===== src/rtl/pipe_pkg.sv =====
// Shared constants, the stage record type and the saturating counter helper
// used by the pipe_reg_chain slice.
package pipe_pkg;

    localparam logic [31:0] NOP_INSTR  = 32'h0000_0013;
    localparam int          PERF_CNT_W = 16;
    localparam int          REC_W      = 32;

    typedef struct packed {
        logic             valid;
        logic [REC_W-1:0] pc;
        logic [REC_W-1:0] instr;
    } stage_rec_t;

    function automatic logic [PERF_CNT_W-1:0] sat_inc(input logic [PERF_CNT_W-1:0] cnt);
        return (&cnt) ? cnt : cnt + PERF_CNT_W'(1);
    endfunction

endpackage


===== src/rtl/pipe_stage.sv =====
// One register stage of pipe_reg_chain: valid bit plus pc/instr payload,
// with its own load condition derived from the downstream stage.
module pipe_stage
    import pipe_pkg::*;
#(
    parameter int               WIDTH  = 32,
    parameter logic [WIDTH-1:0] BUBBLE = WIDTH'(NOP_INSTR)
) (
    input  logic             clk,
    input  logic             reset,
    input  logic             stall,
    input  logic             flush,
    input  logic             prev_valid,
    input  logic [WIDTH-1:0] prev_pc,
    input  logic [WIDTH-1:0] prev_instr,
    input  logic             next_load,
    output logic             load,
    output logic             valid,
    output logic [WIDTH-1:0] pc,
    output logic [WIDTH-1:0] instr
);

    // An empty stage always accepts, so bubbles collapse under backpressure.
    assign load = !stall && !flush && (!valid || next_load);

    // NOTE: non-blocking assignments so every stage samples its predecessor's
    // pre-edge value and the chain shifts by exactly one position per edge.
    always_ff @(posedge clk) begin
        if (reset) begin
            valid <= 1'b0;
            pc    <= '0;
            instr <= '0;
        end else if (flush) begin
            valid <= 1'b0;
            pc    <= '0;
            instr <= BUBBLE;
        end else if (load) begin
            valid <= prev_valid;
            pc    <= prev_pc;
            instr <= prev_instr;
        end
    end

endmodule


===== src/rtl/pipe_reg_chain.sv =====
// DEPTH-stage valid/ready register chain for pc/instr with stall and flush.
// Optional macro PIPE_REG_CHAIN_PERF_EN adds saturating stall/flush counters.
module pipe_reg_chain
    import pipe_pkg::*;
#(
    parameter int               WIDTH  = 32,
    parameter int               DEPTH  = 1,
    parameter logic [WIDTH-1:0] BUBBLE = WIDTH'(NOP_INSTR)
) (
    input  logic                  clk,
    input  logic                  reset,
    input  logic                  stall,
    input  logic                  flush,
    input  logic                  in_valid,
    output logic                  in_ready,
    input  logic [WIDTH-1:0]      pc_in,
    input  logic [WIDTH-1:0]      instr_in,
    output logic                  out_valid,
    input  logic                  out_ready,
    output logic [WIDTH-1:0]      pc_out,
    output logic [WIDTH-1:0]      instr_out
`ifdef PIPE_REG_CHAIN_PERF_EN
   ,output logic [PERF_CNT_W-1:0] stall_cnt,
    output logic [PERF_CNT_W-1:0] flush_cnt
`endif
);

    for (genvar k = 0; k < DEPTH; k++) begin : g_stage
        logic             load;
        logic             next_load;
        logic             prev_valid;
        logic [WIDTH-1:0] prev_pc;
        logic [WIDTH-1:0] prev_instr;
        logic             valid;
        logic [WIDTH-1:0] pc;
        logic [WIDTH-1:0] instr;

        if (k == DEPTH - 1) begin : g_last
            assign next_load = out_ready;
        end else begin : g_mid
            assign next_load = g_stage[k+1].load;
        end

        if (k == 0) begin : g_first
            assign prev_valid = in_valid;
            assign prev_pc    = pc_in;
            assign prev_instr = instr_in;
        end else begin : g_follow
            assign prev_valid = g_stage[k-1].valid;
            assign prev_pc    = g_stage[k-1].pc;
            assign prev_instr = g_stage[k-1].instr;
        end

        pipe_stage #(
            .WIDTH  (WIDTH),
            .BUBBLE (BUBBLE)
        ) u_stage (
            .clk        (clk),
            .reset      (reset),
            .stall      (stall),
            .flush      (flush),
            .prev_valid (prev_valid),
            .prev_pc    (prev_pc),
            .prev_instr (prev_instr),
            .next_load  (next_load),
            .load       (load),
            .valid      (valid),
            .pc         (pc),
            .instr      (instr)
        );
    end

    assign in_ready  = g_stage[0].load;
    assign out_valid = g_stage[DEPTH-1].valid;
    assign pc_out    = g_stage[DEPTH-1].pc;
    assign instr_out = g_stage[DEPTH-1].instr;

`ifdef PIPE_REG_CHAIN_PERF_EN
    always_ff @(posedge clk) begin
        if (reset) begin
            stall_cnt <= '0;
            flush_cnt <= '0;
        end else begin
            if (stall) stall_cnt <= sat_inc(stall_cnt);
            if (flush) flush_cnt <= sat_inc(flush_cnt);
        end
    end
`endif

endmodule

===== config.mk =====
export PLATFORM = asap7
export DESIGN_NAME = pipe_reg_chain
export DESIGN_NICKNAME = d
export VERILOG_FILES = /design/src/rtl/pipe_pkg.sv /design/src/rtl/pipe_stage.sv /design/src/rtl/pipe_reg_chain.sv
export SDC_FILE = /design/constraint.sdc
export NUM_CORES = 1
export LEC_CHECK = 0
export BUFFER_PORTS_ARGS = -buffer_cell BUFx2_ASAP7_75t_R
export CAP_MARGIN = 20
export CELL_PAD_IN_SITES_DETAIL_PLACEMENT = 1
export CELL_PAD_IN_SITES_GLOBAL_PLACEMENT = 1
export CORE_ASPECT_RATIO = 2
export CORE_MARGIN = 1.5
export CORE_UTILIZATION = 39
export CORNER = WC
export DETAILED_ROUTE_END_ITERATION = 8
export GPL_ROUTABILITY_DRIVEN = 0
export HOLD_SLACK_MARGIN = 15.0
export PLACE_DENSITY = 0.82
export SETUP_SLACK_MARGIN = 30.0
export SYNTH_ARGS = -nofsm -noshare
export SYNTH_HDL_FRONTEND = slang
export SYNTH_SLANG_ARGS = --single-unit

===== constraint.sdc =====
# times in ps, capacitances in fF
create_clock -name clk -period 460 [get_ports clk]
set_input_delay 69 -clock clk [delete_from_list [all_inputs] [get_ports clk]]
set_output_delay 69 -clock clk [all_outputs]
set_load 0.5 [all_outputs]

===== asap7_excerpts/config.mk =====
# From asap7/config.mk (excerpt)
# A value set with ?= is a default, which the design's own settings replace.
export DONT_USE_CELLS          = *x1p*_ASAP7* *xp*_ASAP7*
export DONT_USE_CELLS          += SDF* ICG*
export IO_PLACER_H             ?= M4
export IO_PLACER_V             ?= M5
export PLACE_DENSITY ?= 0.60
export MIN_ROUTING_LAYER       ?= M2
export MIN_CLK_ROUTING_LAYER   ?= M4
export MAX_ROUTING_LAYER       ?= M7

===== asap7_excerpts/tech.lef =====
# From asap7/lef/asap7_tech_1x_201209.lef (excerpt)
LAYER M1
  TYPE ROUTING ;
  DIRECTION VERTICAL ;
  PITCH 0.036 ;
  WIDTH 0.018 ;
END M1
LAYER M2
  TYPE ROUTING ;
  DIRECTION HORIZONTAL ;
  WIDTH 0.018 ;
  PITCH 0.045 0.036 ;
END M2
LAYER M3
  TYPE ROUTING ;
  DIRECTION VERTICAL ;
  PITCH 0.036 ;
  WIDTH 0.018 ;
END M3
LAYER M4
  TYPE ROUTING ;
  DIRECTION HORIZONTAL ;
  PITCH 0.048 ;
  WIDTH 0.024 ;
END M4
LAYER M5
  TYPE ROUTING ;
  DIRECTION VERTICAL ;
  PITCH 0.048 ;
  WIDTH 0.024 ;
END M5
LAYER M6
  TYPE ROUTING ;
  DIRECTION HORIZONTAL ;
  PITCH 0.064 ;
  WIDTH 0.032 ;
END M6
LAYER M7
  TYPE ROUTING ;
  DIRECTION VERTICAL ;
  PITCH 0.064 ;
  WIDTH 0.032 ;
  TYPE ROUTING ;
  DIRECTION VERTICAL ;
END M7
# From asap7/lef/asap7sc7p5t_28_R_1x_220121a.lef (excerpt)
SITE asap7sc7p5t
  CLASS CORE ;
  SIZE 0.054 BY 0.270 ;
END asap7sc7p5t

===== asap7_excerpts/setRC.tcl =====
# From asap7/setRC.tcl (excerpt)
# kohm/um and fF/um, for estimates until the routed wires are extracted.
set_layer_rc -layer M2 -resistance 4.62311E-02 -capacitance 1.84542E-01
set_layer_rc -layer M3 -resistance 3.63251E-02 -capacitance 1.53955E-01
set_layer_rc -layer M4 -resistance 2.03083E-02 -capacitance 1.89434E-01
set_layer_rc -layer M5 -resistance 1.93005E-02 -capacitance 1.71593E-01
set_layer_rc -layer M6 -resistance 1.18619E-02 -capacitance 1.76146E-01
set_layer_rc -layer M7 -resistance 1.25311E-02 -capacitance 1.47030E-01
set_wire_rc -signal -resistance 3.23151E-02 -capacitance 1.73323E-01
set_wire_rc -clock -resistance 5.13971E-02 -capacitance 1.44549E-01

===== asap7_excerpts/cells.lib =====
/* Excerpt of the cell library that the flow read, with its values unchanged. It holds, for a
   selection of cell families, the type with the most total area after synthesis of run 1. It also
   covers part of the worst setup path after synthesis of run 1. Delay tables are given for some
   arcs of that path. Of an arc's conditions, only those that set its delay on the path are kept.
   All files have the units and conditions of the first. Other cells, attributes and tables are
   omitted. */
/* asap7/lib/NLDM/asap7sc7p5t_INVBUF_RVT_SS_nldm_220122.lib.gz */
library (asap7sc7p5t_INVBUF_RVT_SS_nldm_211120) {
  delay_model : table_lookup;
  capacitive_load_unit (1,ff);
  leakage_power_unit : "1pW";
  time_unit : "1ps";
  voltage_unit : "1V";
  nom_temperature : 100;
  nom_voltage : 0.63;
  operating_conditions (PVT_0P63V_100C) {
    process : 1;
    temperature : 100;
    voltage : 0.63;
  }
  cell (BUFx6f_ASAP7_75t_R) {
    area : 0.1458;
    leakage_power () {
      value : 5657.71;
    }
    pin (Y) {
      direction : output;
      function : "A";
    }
    pin (A) {
      direction : input;
      capacitance : 1.11924;
    }
  }
}
/* asap7/lib/NLDM/asap7sc7p5t_OA_RVT_SS_nldm_211120.lib.gz */
library (asap7sc7p5t_OA_RVT_SS_nldm_211120) {
  lu_table_template (delay_template_7x7_x1) {
    variable_1 : input_net_transition;
    variable_2 : total_output_net_capacitance;
  }
  cell (OA211x2_ASAP7_75t_R) {
    area : 0.11664;
    leakage_power () {
      value : 2244.72;
    }
    pin (Y) {
      direction : output;
      function : "(A1 * B * C) + (A2 * B * C)";
      timing () {
        related_pin : "C";
        timing_sense : positive_unate;
        timing_type : combinational;
        when : "(A1 * A2 * B)";
        cell_fall (delay_template_7x7_x1) {
          index_1 ("5, 10, 20, 40, 80, 160, 320");
          index_2 ("1.44, 2.88, 5.76, 11.52, 23.04, 46.08, 92.16");
          values ( \
            "55.3076, 61.622, 71.4805, 87.7391, 116.997, 173.55, 285.534", \
            "56.8892, 63.1709, 73.0247, 89.2667, 118.586, 175.052, 287.016", \
            "60.2558, 66.5479, 76.3532, 92.6877, 122.004, 178.452, 290.452", \
            "67.6786, 73.9354, 83.786, 100.105, 129.462, 185.945, 297.911", \
            "82.7357, 88.9136, 98.7675, 115.105, 144.441, 200.895, 312.886", \
            "109.168, 115.834, 126.065, 142.508, 171.878, 228.248, 340.224", \
            "146.833, 154.321, 165.662, 183.218, 213.314, 269.73, 381.673" \
          );
        }
      }
    }
    pin (A1) {
      direction : input;
      capacitance : 0.452518;
    }
    pin (A2) {
      direction : input;
      capacitance : 0.481403;
    }
    pin (B) {
      direction : input;
      capacitance : 0.364942;
    }
    pin (C) {
      direction : input;
      capacitance : 0.375156;
    }
  }
}
/* asap7/lib/NLDM/asap7sc7p5t_SEQ_RVT_SS_nldm_220123.lib */
library (asap7sc7p5t_SEQ_RVT_SS_nldm_220123) {
  lu_table_template (delay_template_7x7) {
    variable_1 : input_net_transition;
    variable_2 : total_output_net_capacitance;
  }
  cell (DFFHQNx1_ASAP7_75t_R) {
    area : 0.2916;
    leakage_power () {
      value : 3148.24;
    }
    pin (QN) {
      direction : output;
      function : "IQN";
      timing () {
        related_pin : "CLK";
        timing_sense : non_unate;
        timing_type : rising_edge;
        cell_rise (delay_template_7x7) {
          index_1 ("5, 10, 20, 40, 80, 160, 320");
          index_2 ("0.72, 1.44, 2.88, 5.76, 11.52, 23.04, 46.08");
          values ( \
            "68.8935, 76.5347, 89.0468, 110.158, 148.157, 222.098, 369.315", \
            "70.7005, 78.3365, 90.8545, 111.962, 149.964, 223.905, 371.122", \
            "74.3807, 82.0118, 94.5251, 115.641, 153.635, 227.579, 374.803", \
            "81.1795, 88.81, 101.323, 122.435, 160.434, 234.392, 381.591", \
            "91.51, 99.1698, 111.686, 132.8, 170.79, 244.732, 391.961", \
            "106.218, 113.873, 126.389, 147.51, 185.513, 259.439, 406.666", \
            "126.752, 134.408, 146.944, 168.06, 206.058, 280.033, 427.459" \
          );
        }
      }
    }
    pin (CLK) {
      direction : input;
      capacitance : 0.446638;
    }
    pin (D) {
      direction : input;
      capacitance : 0.524726;
    }
    ff (IQN,IQNN) {
      clocked_on : "CLK";
      next_state : "!D";
    }
  }
}
/* asap7/lib/NLDM/asap7sc7p5t_SIMPLE_RVT_SS_nldm_211120.lib.gz */
library (asap7sc7p5t_SIMPLE_RVT_SS_nldm_211120) {
  cell (OR3x1_ASAP7_75t_R) {
    area : 0.08748;
    leakage_power () {
      value : 1201.74;
    }
    pin (Y) {
      direction : output;
      function : "(A) + (B) + (C)";
    }
    pin (A) {
      direction : input;
      capacitance : 0.549179;
    }
    pin (B) {
      direction : input;
      capacitance : 0.510903;
    }
    pin (C) {
      direction : input;
      capacitance : 0.511424;
    }
  }
}

# Use of the excerpt's cells after synthesis of run 1
# synth_cell_usage
cell_type,n,total_area_um2
DFFHQNx1,65,18.954
BUFx6f,64,9.331
OA211x2,65,7.582
OR3x1,62,5.424
types not in the excerpt (8),102,7.261
all cells,358,48.551

# Worst setup path after synthesis of run 1, arc by arc
# Ideal clock, no wire load.
# synth_launch
kind,register -> register
launch_clock_arrival_ps,0.0
# synth_path_arcs
cell_type,arc,edges,input_slew_ps,fanout,output_load_fF,cell_delay_ps,t_out_ps
DFFHQNx1,CLK -> QN,rise -> rise,0.0,2,2.34,82.5,82.5
NOR2x2,A -> Y,rise -> fall,51.4,3,3.38,32.7,115.2
BUFx4f,A -> Y,fall -> fall,33.1,10,7.30,42.7,157.8
BUFx4f,A -> Y,fall -> fall,25.6,10,5.11,36.9,194.8
OR3x1,C -> Y,fall -> fall,20.2,1,0.37,43.6,238.4
OA211x2,C -> Y,fall -> fall,15.3,1,1.12,57.3,295.7
BUFx6f,A -> Y,fall -> fall,22.9,1,0.52,27.0,322.7
# synth_path_end
t_arrival_ps,322.7
t_required_ps,452.1
path_slack_ps,129.4

==> results.md, run 1 <==
* Fin area at 52.11 um^2
* Ranking of synthesized cells by area: DFFHQNx1 39%, BUFx6f 19%, OA211x2 16%
* Drt wl/cell at 2.009 um
* Clock root buffer: BUFx4
* Slowest library cell on the worst path: DFFHQNx1
* Yosys cell types at 12
* Die width at 10.89 um
* Row count at 57
* Critical Path Sink Type: flop
* Worst r2r path cells at 5
* Clock Skew at 5.552 ps
* Clock power share at 39.1%
* Area growth syn-to-layout at 7.328%
* Most frequent CP cell: BUFx2
* First-pass GRT wire length at 1663 um
* Worst path arrival time at 455 ps
* Fin. max-slew vios at 0
* CP Launch Type: flop
* Critical path required time at 536 ps
* Yosys reg bits at 65
* TritonCTS clock tree: built
* Layout cell share with drive strength beyond 1 at 53.36%
* Cell-internal power at around 220 uW
* PwrDens at 5512 mW/mm^2
* Vias in the first global route at 3,236
* WP depth at 5
* Total CTS buffers at 9
* Maximum buffer depth of the clock tree at 2
* Max IR drop VDD at 1.577 mV
* Outcome: finished, final reports clean
* Synth warnings at 1
* Pleak at 0.6680 uW
* Worst-margin pin slew at 217.8 ps
* Flop pwr share at between 40 and 50%
* Filler instances at 830
* Synthesized area at between 40 and 50 um^2
* Largest family of logic cells by synthesized area: buffers and inverters
* NetSw at 65.62 uW
* Drt initial violations at 97
* Post-synth top area share at 39.04%
* H-tree depth at 3
* Remaining global-route overflow at 0
* Crit path largest cell delay at between 90 and 100 ps
* Period utilization at 82.33%
* Mapped Avg Cell Area at about 0.14 um^2
* DR vias at around 3.2k
* I/O Pins at 136
* Syn Nets at between 400 and 500
* Core area at 120.5 um^2
* Slew HR at between 30% and 40%
* Worst path bufs/invs at 2
* N_diodes at 0
* Routed vias/inst at 5.879
* Largest net degree at the start of global routing at 63
* 1st-pass router iterations at 3
* Footprint of the multi-input gates at 14.00 um^2
* HPWL after detailed placement at 831.4 um
* Reg clk slew, reported paths at 32 ps
* Final ANT Viol Nets at 0
* Most common cell after layout, fill and taps aside: BUFx2
* Post-synthesis compound-gate area fraction at 16.70%
* Drt drc at 0
* Critical path class: reg -> reg
* Placed cell area at 49.73 um^2
* Setup TNS Final at 0 ps
* Sequential area share after synthesis at about 39%
* Post-synth top area cell: DFFHQNx1
* Syn Inst Count at 358
* Combinational power share at approximately 13%
* WHS Path Cells at 3
* R2R Setup Slk at 81 ps
* Fmax at 2641 MHz
* Commonest cells after routing, fill and taps aside: 145 x BUFx2, 70 x INVx1, 65 x OA211x2, 65 x DFFHQNx1, 62 x OR3x1
* Clk Latency, worst-skew pair at 90 ps
* Initial Util at 40.29%
* CTS sink cnt at 65
* GRT Resource Usage Total at roughly 6.5%
* Seq. cell area at around 19 um^2
* Max Cap Viol at 0
* Hold Vio Cnt, Final at 0
* XOR/XNOR share of the synthesized area at 0%
* Sw Share at between 20% and 30%
* Crit path time final at 378.7 ps
* Die Ht at around 19 um
* DIE AREA at 204.5 um^2
* Final setup fails at 0
* Crit path max-delay family: buffers and inverters
* Simple-gate share of the synthesized area at roughly an eighth
* Hold WC Path Type: in -> reg
* Detailed-route wire length at 1095 um
* Unrepaired setup endpoints after global routing: false
* Crit path cell chain: NOR2x2 -> BUFx2 -> OA211x2 -> AOI211x1 -> BUFx2
* Synthesized-area fraction occupied by adder cells at 0%
* CP max FO at 39
* Layout net count at 496
* Port bufs at 135
[sequential cells by signal, summed over array words and instances, names as in the netlist]
signal                 count
g_stage.u_stage.pc        32
g_stage.u_stage.instr     32
g_stage.u_stage.valid      1
[cells by family (layout without fill, tap and decap cells)]
group	Yosys count	in the layout
buffers and inverters	159	232
AO/OA/AOI/OAI	68	68
AND/OR/NAND/NOR	66	66
flip-flops	65	65
[synthesized netlist by cell type]
cell type  instances
OR3x1             62
NOR2x2             2
INVx1             70
NOR2x1             1
OA211x2           65
BUFx4f            10
BUFx6f            64
AOI211x1           3
BUFx12f            5
DFFHQNx1          65
OR2x2              1
BUFx2             10
[final timing paths]
check	to	start
max reg2reg	g_stage[0].u_stage.instr[0]	g_stage[0].u_stage.valid
min	g_stage[0].u_stage.instr[4]	reset
max	g_stage[0].u_stage.instr[0]	g_stage[0].u_stage.valid
min reg2reg	g_stage[0].u_stage.instr[4]	g_stage[0].u_stage.instr[4]
[cell type report]
cell class                      instances  area share [%]
Sequential cell                        65           36.37
Multi-Input combinational cell        134           26.86
Timing Repair Buffer                  146           20.51
Tap cell                              114           6.379
Inverter                               70           5.876
Clock buffer                           14           3.665
Clock inverter                          2          0.3358
[what timing repair did]
| item | CTS | global route |
|---|---|---|
| hold buffers | 4 | 0 |
| resized for setup | 0 | 0 |
| hold endpoints to repair | 3 | 0 |
| setup buffers | 0 | 0 |
[power groups by stage]
stage / logic, uW / clock network (uW) / registers, uW
4_1_cts: 36.5 / 114 / 139
2_1_floorplan: 34.8 / 0 / 144
6_report: 36.0 / 112 / 139
3_5_place_dp: 35.8 / 0 / 144
3_3_place_gp: 35.4 / 0 / 144
5_1_grt: 38.2 / 118 / 139
[routing by layer]
| layer | up-vias | wire [um] | GRT usage (%) |
|---|---|---|---|
| M1 | 1252 | - | - |
| M2 | 1667 | 344 | 10.59 |
| M3 | 183 | 540 | 13.78 |
| M4 | 100 | 90 | 3.258 |
| M5 | 2 | 120 | 4.349 |
| M6 | 0 | 0 | 0 |
| M7 | - | 0 | 0 |
[tightest hold or removal path: stages]
cell and delay (ps):
BUFx2 19, BUFx2 31, AOI211x1 17
[per-stage QoR]
step	utilization, %	cells	hold slack (ps)	total power (uW)	worst slack [ps]
after floorplan	-	358	62.00	178.6	129.4
after detailed placement	41.27	525	99.06	179.8	84.58
after CTS	43.24	545	19.58	289.1	78.36
final	43.24	545	23.10	287.2	81.28
after global routing	43.24	545	17.18	295.1	66.56
after global placement	41.27	525	97.66	179.4	90.36
(Power assumes the default switching activity.)
==> run 2: changes to the inputs <==
--- a/config.mk
+++ b/config.mk
@@ -5,6 +5,7 @@
 export SDC_FILE = /design/constraint.sdc
 export NUM_CORES = 1
 export LEC_CHECK = 0
+export ABC_AREA = 1
 export BUFFER_PORTS_ARGS = -buffer_cell BUFx2_ASAP7_75t_R
 export CAP_MARGIN = 20
 export CELL_PAD_IN_SITES_DETAIL_PLACEMENT = 1
@@ -16,7 +17,7 @@
 export DETAILED_ROUTE_END_ITERATION = 8
 export GPL_ROUTABILITY_DRIVEN = 0
 export HOLD_SLACK_MARGIN = 15.0
-export PLACE_DENSITY = 0.82
+export PLACE_DENSITY = 0.83
 export SETUP_SLACK_MARGIN = 30.0
 export SYNTH_ARGS = -nofsm -noshare
 export SYNTH_HDL_FRONTEND = slang
==> constraint.sdc (replaced) <==
# times in ps, capacitances in fF
create_clock -name clk -period 390 [get_ports clk]
set_input_delay 58.5 -clock clk [delete_from_list [all_inputs] [get_ports clk]]
set_output_delay 58.5 -clock clk [all_outputs]
set_load 0.5 [all_outputs]
==> run 2 against run 1 <==
Cell count increased by 24%; cell area increased by 29%; clock skew decreased by 0.95 ps; utilization increased by 13 points; count of clock-buffer cells in the layout unchanged.
==> results.md, run 2 <==
* Biggest regs: g_stage.u_stage.instr (32), g_stage.u_stage.pc (32), g_stage.u_stage.valid (1)
* CTS sink cnt at 65 (unchanged)
* Final setup fails at 0 (unchanged)
* H-tree depth at 3 (unchanged)
* Cells after DPL at 592 (+13%)
* Top-count cell post-synth: AOI21x1
* Drt initial violations at 58 (-40%)
* Total CTS buffers at 9 (unchanged)
* Sequential area share after synthesis at 39.79% (+0.75 points)
* Post-synth top area cell: DFFHQNx1
* 1st-pass router iterations at 3 (unchanged)
* Syn Nets at 421 (-1.6%)
* Detailed-route wire length at 1214 um (+11%)
* NetSw at 90.92 uW (+39%)
* Port bufs at 135 (unchanged)
* Fin. max-slew vios at 0 (unchanged)
* Critical path required time at 458 ps (-78 ps)
* Clock Skew at 4.606 ps (-0.9456 ps)
* Post-route worst setup slack at 50.42 ps (-30.86 ps)
* Remaining global-route overflow at 0 (unchanged)
* Die width at 10.81 um (-0.69%)
* Flop pwr share at 44.8% (-3.6 points)
* Hold WC Path Type: in -> reg
* Crit path largest cell delay at 94 ps (-2 ps)
* Drt drc at 0 (unchanged)
* Unrepaired setup endpoints after global routing: false
* Clk Latency, worst-skew pair at 89 ps (about the same)
* Area growth syn-to-layout at 40.77%
* Fmax at 2945 MHz (+12%)
* Critical Path Sink Type: flop
* Post-synth top area share at 39.79% (+0.75 points)
* Row count at 57 (unchanged)
* Most frequent CP cell: NAND2x2
* Clock power share at 38.2% (-0.9 points)
* Worst path arrival time at 408 ps (-47 ps)
* PwrDens at 5369 mW/mm^2 (-2.6%)
* Final ANT Viol Nets at 0 (unchanged)
* Ranking of synthesized cells by area: DFFHQNx1 40%, NAND2x2 19%, AOI21x1 16%
* Critical path class: reg -> reg
* DIE AREA at 201.4 um^2 (-1.5%)
* Largest net degree at the start of global routing at 26 (-59%)
* Outcome: finished, final reports clean
* Slew HR at 53.87% (+22 points)
* Async set-reset flop share out of synthesis at 0% (unchanged)
* TritonCTS clock tree: built
* Crit path cell chain: BUFx3 -> INVx4 -> NAND2x2 -> NAND2x2 -> BUFx6f -> OAI21x1 -> AOI21x1
* First-pass GRT wire length at 1883 um (+13%)
* Most common cell after layout, fill and taps aside: BUFx2
* Crit path time final at 339.6 ps (-39.14 ps)
* Hold Vio Cnt, Final at 0 (unchanged)
* Reg clk slew, reported paths at 31 ps (about the same)
* Syn Inst Count at 351 (-2.0%)
* I/O Pins at 136 (unchanged)
* Synthesized area at 47.63 um^2 (-1.9%)
* Synth warnings at 1 (unchanged)
* Sw Share at 25.26% (+2.4 points)
* Post-Place Setup Slack at 58.03 ps (-26.55 ps)
* Layout net count at 629 (+27%)
* Clock root buffer: BUFx4
* Cell-internal power at 268.3 uW (+21%)
* CP Launch Type: flop
* Combinational power share at 17.0% (+4.5 points)
* Vias in the first global route at 3,844 (+19%)
* GRT Resource Usage Total at 7.744% (+1.2 points)
* DR vias at 3,496 (+9.1%)
* Core area at 119.7 um^2 (-0.69%)
* CP max FO at 22 (-44%)
* Drt wl/cell at 1.791 um (-11%)
* Maximum buffer depth of the clock tree at 2 (unchanged)
* Slowest library cell on the worst path: DFFHQNx1
* Ys flop type: DFFHQNx1
* Max IR drop VDD at 2.247 mV (+43%)
* Layout cell share with drive strength beyond 1 at 53.01% (-0.35 points)
* Die Ht at 18.63 um (-0.80%)
* Commonest cells after routing, fill and taps aside: 207 x BUFx2, 67 x AOI21x1, 66 x INVx1
* Initial Util at 39.80% (-0.49 points)
* Pleak at 0.8053 uW (+21%)
* HPWL after detailed placement at 930.1 um (+12%)
* Yosys cell types at 15 (+3)
* Worst-margin pin slew at 147.6 ps (-70.20 ps)
* Synth cell count leaders: 67 x AOI21x1, 66 x INVx1, 65 x DFFHQNx1
* Routed vias/inst at 5.156 (-12%)
* Yosys reg bits at 65 (unchanged)
* N_diodes at 0 (unchanged)
* Max Cap Viol at 0 (unchanged)
* Setup TNS Final at 0 ps (unchanged)
* Layout Cells excl Fill at 678 (+24%)
* Mapped Avg Cell Area at 0.1357 um^2 (about the same)
* Period utilization at 87.07% (+4.7 points)
[run 2: kinds of logic after synthesis]
| group | Yosys count | share of synthesized area [%] |
|---|---|---|
| flops | 65 | 39.79 |
| simple gates | 129 | 31.40 |
| compound gates | 70 | 17.11 |
| buf+inv | 87 | 11.69 |
[run 2: routing by layer]
metal  vias to the layer above  GRT usage (%)  wire length, um
M1                        1455              -                -
M2                        1762          11.86              345
M3                         185          17.80              667
M4                          94          3.455               97
M5                           0          4.275              104
M6                           0              0                0
M7                           -              0                0
[run 2: power by group through the flow]
stage          registers [uW]  logic (uW)  clock network [uW]
2_1_floorplan             167        34.9                   0
3_3_place_gp              167        50.8                   0
3_5_place_dp              167        51.6                   0
4_1_cts                   161        61.4                 141
5_1_grt                   161        64.4                 145
6_report                  161        61.0                 138
[run 2: area by class of cell]
type	count	area [um^2]
Tap cell	114	3.324
Sequential cell	65	18.95
Timing Repair Buffer	216	16.45
Clock inverter	2	0.1458
Clock buffer	14	2.041
Inverter	68	3.033
Fill cell	905	52.62
Multi-Input combinational cell	199	23.11
[run 2: what timing repair did]
| action | 4_1_cts | 5_1_grt |
|---|---|---|
| gates resized for setup | 0 | 3 |
| setup buffers | 2 | 0 |
| hold buffers | 68 | 0 |
| setup endpoints to repair | 1 | 3 |
| endpoints found under the hold margin | 65 | 0 |
[run 2: path summary, 6_finish.rpt]
kind | from | slack [ps] | end | depth (start not counted)
max | g_stage[0].u_stage.valid | 50 | g_stage[0].u_stage.instr[4] | 7
min | flush | 21 | g_stage[0].u_stage.instr[1] | 3
max reg2reg | g_stage[0].u_stage.valid | 50 | g_stage[0].u_stage.instr[4] | 7
min reg2reg | g_stage[0].u_stage.instr[1] | 78 | g_stage[0].u_stage.instr[1] | 1
[run 2: worst max-delay path: cells and delay by family, from the launching register on]
| kind | cells | cell delay [ps] |
|---|---|---|
| flops | 1 | 94 |
| buf+inv | 3 | 126 |
| compound gates | 2 | 55 |
| simple gates | 2 | 40 |
[run 2: stage by stage]
stage          hold slack [ps]  util (%)  power, uW  instance area [um^2]
6_report                 20.79     56.03      360.0                 67.05
5_1_grt                  18.36     56.03      370.1                 67.05
4_1_cts                  18.23     55.96      363.4                 66.97
3_5_place_dp             78.61     49.85      219.0                 59.66
3_3_place_gp             78.67     49.85      218.1                 59.66
2_1_floorplan            49.82         -      202.1                 47.63
==> run 3: changes to the inputs <==
--- a/config.mk
+++ b/config.mk
@@ -17,6 +17,7 @@
 export DETAILED_ROUTE_END_ITERATION = 8
 export GPL_ROUTABILITY_DRIVEN = 0
 export HOLD_SLACK_MARGIN = 15.0
+export MAX_ROUTING_LAYER = M5
 export PLACE_DENSITY = 0.83
 export SETUP_SLACK_MARGIN = 30.0
 export SYNTH_ARGS = -nofsm -noshare
==> run 3 against run 2 <==
Sequential power hardly changed; count of clock-buffer cells in the layout is 1 higher; flip-flop and latch count did not move; cell area is 0.39% higher; non-clock buffer count shrank 1; worst setup slack better by 0.28 ps; critical endpoint unchanged; largest power group unchanged; highest routed layer unchanged.
==> results.md, run 3 (synthesis results as in run 2) <==
* Setup TNS Final at 0 ps (unchanged)
* N_diodes at 0 (unchanged)
* Worst path arrival time at 407 ps (about the same)
* Biggest regs: g_stage.u_stage.instr (32), g_stage.u_stage.pc (32), g_stage.u_stage.valid (1)
* CTS sink cnt at 65 (unchanged)
* First-pass GRT wire length at 1883 um (unchanged)
* Crit path cell chain: BUFx6f -> INVx4 -> NAND2x2 -> NAND2x2 -> BUFx6f -> OAI21x1 -> AOI21x1
* Maximum buffer depth of the clock tree at 2 (unchanged)
* Worst r2r src: g_stage[0].u_stage.valid
* Cells after DPL at 592 (unchanged)
* I/O Pins at 136 (unchanged)
* M4 Routed Length at 83 um (-14%)
* DR vias at 3,490 (-0.17%)
* Worst r2r path cells at 7 (unchanged)
* Worst-margin pin slew at 149.7 ps (+2.094 ps)
* Clk Latency, worst-skew pair at 89 ps (about the same)
* 1st-pass router iterations at 2 (-1)
* Period utilization at 87.00% (about the same)
* Pleak at 0.8124 uW (+0.88%)
* Fmax at 2947 MHz (about the same)
* R2R Setup Slk at 51 ps (about the same)
* Initial Util at 39.80% (unchanged)
* Clock Skew at 4.971 ps (+0.3649 ps)
* Slowest library cell on the worst path: DFFHQNx1
* Layout cell share with drive strength beyond 1 at 52.93% (-0.083 points)
* Routed vias/inst at 5.155 (about the same)
* CP Launch Type: flop
* H-tree depth at 3 (unchanged)
* CP max FO at 22 (unchanged)
* Largest net degree at the start of global routing at 26 (unchanged)
* Most common cell after layout, fill and taps aside: BUFx2
* Area growth syn-to-layout at 41.32%
* Layout net count at 628 (-0.16%)
* WHS Endpoint: g_stage[0].u_stage.instr[1]
* Max Cap Viol at 0 (unchanged)
* Critical path class: reg -> reg
* Drt drc at 0 (unchanged)
* WL M2 at 361 um (+4.6%)
* Drt wl/cell at 1.795 um (+0.23%)
* M3 WL at 668 um (+0.15%)
* Crit path time final at 339.3 ps (-0.2781 ps)
* Hold WC Path Type: in -> reg
* Unrepaired setup endpoints after global routing: false
* Clock root buffer: BUFx4
* HPWL after detailed placement at 935.9 um (+0.62%)
* Die width at 10.81 um (unchanged)
* Critical path required time at 457 ps (about the same)
* Max IR drop VDD at 2.142 mV (-4.7%)
* Final setup fails at 0 (unchanged)
* DIE AREA at 201.4 um^2 (unchanged)
* Detailed-route wire length at 1215 um (about the same)
* Core area at 119.7 um^2 (unchanged)
* PwrDens at 5569 mW/mm^2 (+3.7%)
* Crit path largest cell delay at 93 ps (about the same)
* Vias in the first global route at 3,858 (+0.36%)
* Outcome: finished, final reports clean
* Total CTS buffers at 9 (unchanged)
* Layout Cells excl Fill at 677 (-0.15%)
* Remaining global-route overflow at 0 (unchanged)
* R2R Path End: g_stage[0].u_stage.instr[4]
* Slew HR at 53.22% (-0.65 points)
* Row count at 57 (unchanged)
* Fin. max-slew vios at 0 (unchanged)
* Drt initial violations at 66 (+14%)
* GRT Resource Usage Total at 10.06% (+2.3 points)
* Hold_sp: flush
* Die Ht at 18.63 um (unchanged)
* Critical Path Sink Type: flop
* Crit path max-delay family: buffers and inverters
* TritonCTS clock tree: built
* Total Power at 374.9 uW (+4.1%)
* WHS Path Cells at 3 (unchanged)
* Final ANT Viol Nets at 0 (unchanged)
* Port bufs at 135 (unchanged)
* Worst path bufs/invs at 3 (unchanged)
* Reg clk slew, reported paths at 32 ps (about the same)
* Commonest cells after routing, fill and taps aside: 206 x BUFx2, 67 x AOI21x1, 66 x INVx1
* Hold Vio Cnt, Final at 0 (unchanged)
-- run 3: worst register-to-register path, stage delays in order (launching register included) --
cell	delay [ps]
DFFHQNx1	93
BUFx6f	38
INVx4	12
NAND2x2	16
NAND2x2	24
BUFx6f	73
OAI21x1	37
AOI21x1	23
-- run 3: power breakdown --
| part | internal (uW) | switching (uW) |
|---|---|---|
| sequential | 160 | 1.31 |
| clock | 95.7 | 56.8 |
| combinational | 27.3 | 33.2 |
| total | 283 | 91.3 |
-- run 3: how the worst max path moves through the flow --
stage	from	end	slack (ps)	cells past startpoint
final	g_stage[0].u_stage.valid	g_stage[0].u_stage.instr[4]	51	7
after global routing	g_stage[0].u_stage.valid	g_stage[0].u_stage.instr[9]	35	7
after CTS	g_stage[0].u_stage.valid	g_stage[0].u_stage.valid	40	7
after detailed placement	g_stage[0].u_stage.valid	g_stage[0].u_stage.pc[22]	54	6
after global placement	g_stage[0].u_stage.valid	g_stage[0].u_stage.pc[22]	62	6
after floorplan	g_stage[0].u_stage.valid	g_stage[0].u_stage.valid	64	5
-- run 3: stage by stage --
step / hold slack (ps) / setup slack, ps / utilization, % / cell area, um^2
final: 21.23 / 50.70 / 56.25 / 67.32
after global routing: 17.92 / 34.52 / 56.25 / 67.32
after CTS: 18.71 / 40.43 / 56.18 / 67.23
after detailed placement: 80.20 / 54.15 / 49.85 / 59.66
after global placement: 78.67 / 61.84 / 49.85 / 59.66
after floorplan: 49.82 / 64.42 / - / 47.63
-- run 3: metal layers --
| metal | global-route usage, % | share of wire (%) |
|---|---|---|
| M2 | 11.94 | 30 |
| M3 | 17.97 | 55 |
| M4 | 2.859 | 6.8 |
| M5 | 4.396 | 8.4 |
| M6 | - | 0 |
| M7 | - | 0 |
-- run 3: cell type report --
type / count / area [um^2]
Tap cell: 114 / 3.324
Clock buffer: 15 / 2.391
Multi-Input combinational cell: 199 / 23.11
Clock inverter: 1 / 0.07290
Inverter: 68 / 3.033
Fill cell: 891 / 52.36
Timing Repair Buffer: 215 / 16.43
Sequential cell: 65 / 18.95
-- run 3: timing repair --
item	4_1_cts	5_1_grt
gates resized for setup	0	3
endpoints found under the hold margin	65	0
endpoints found under the setup margin	1	2
setup buffers	1	0
cloned	0	0
hold buffers	68	0
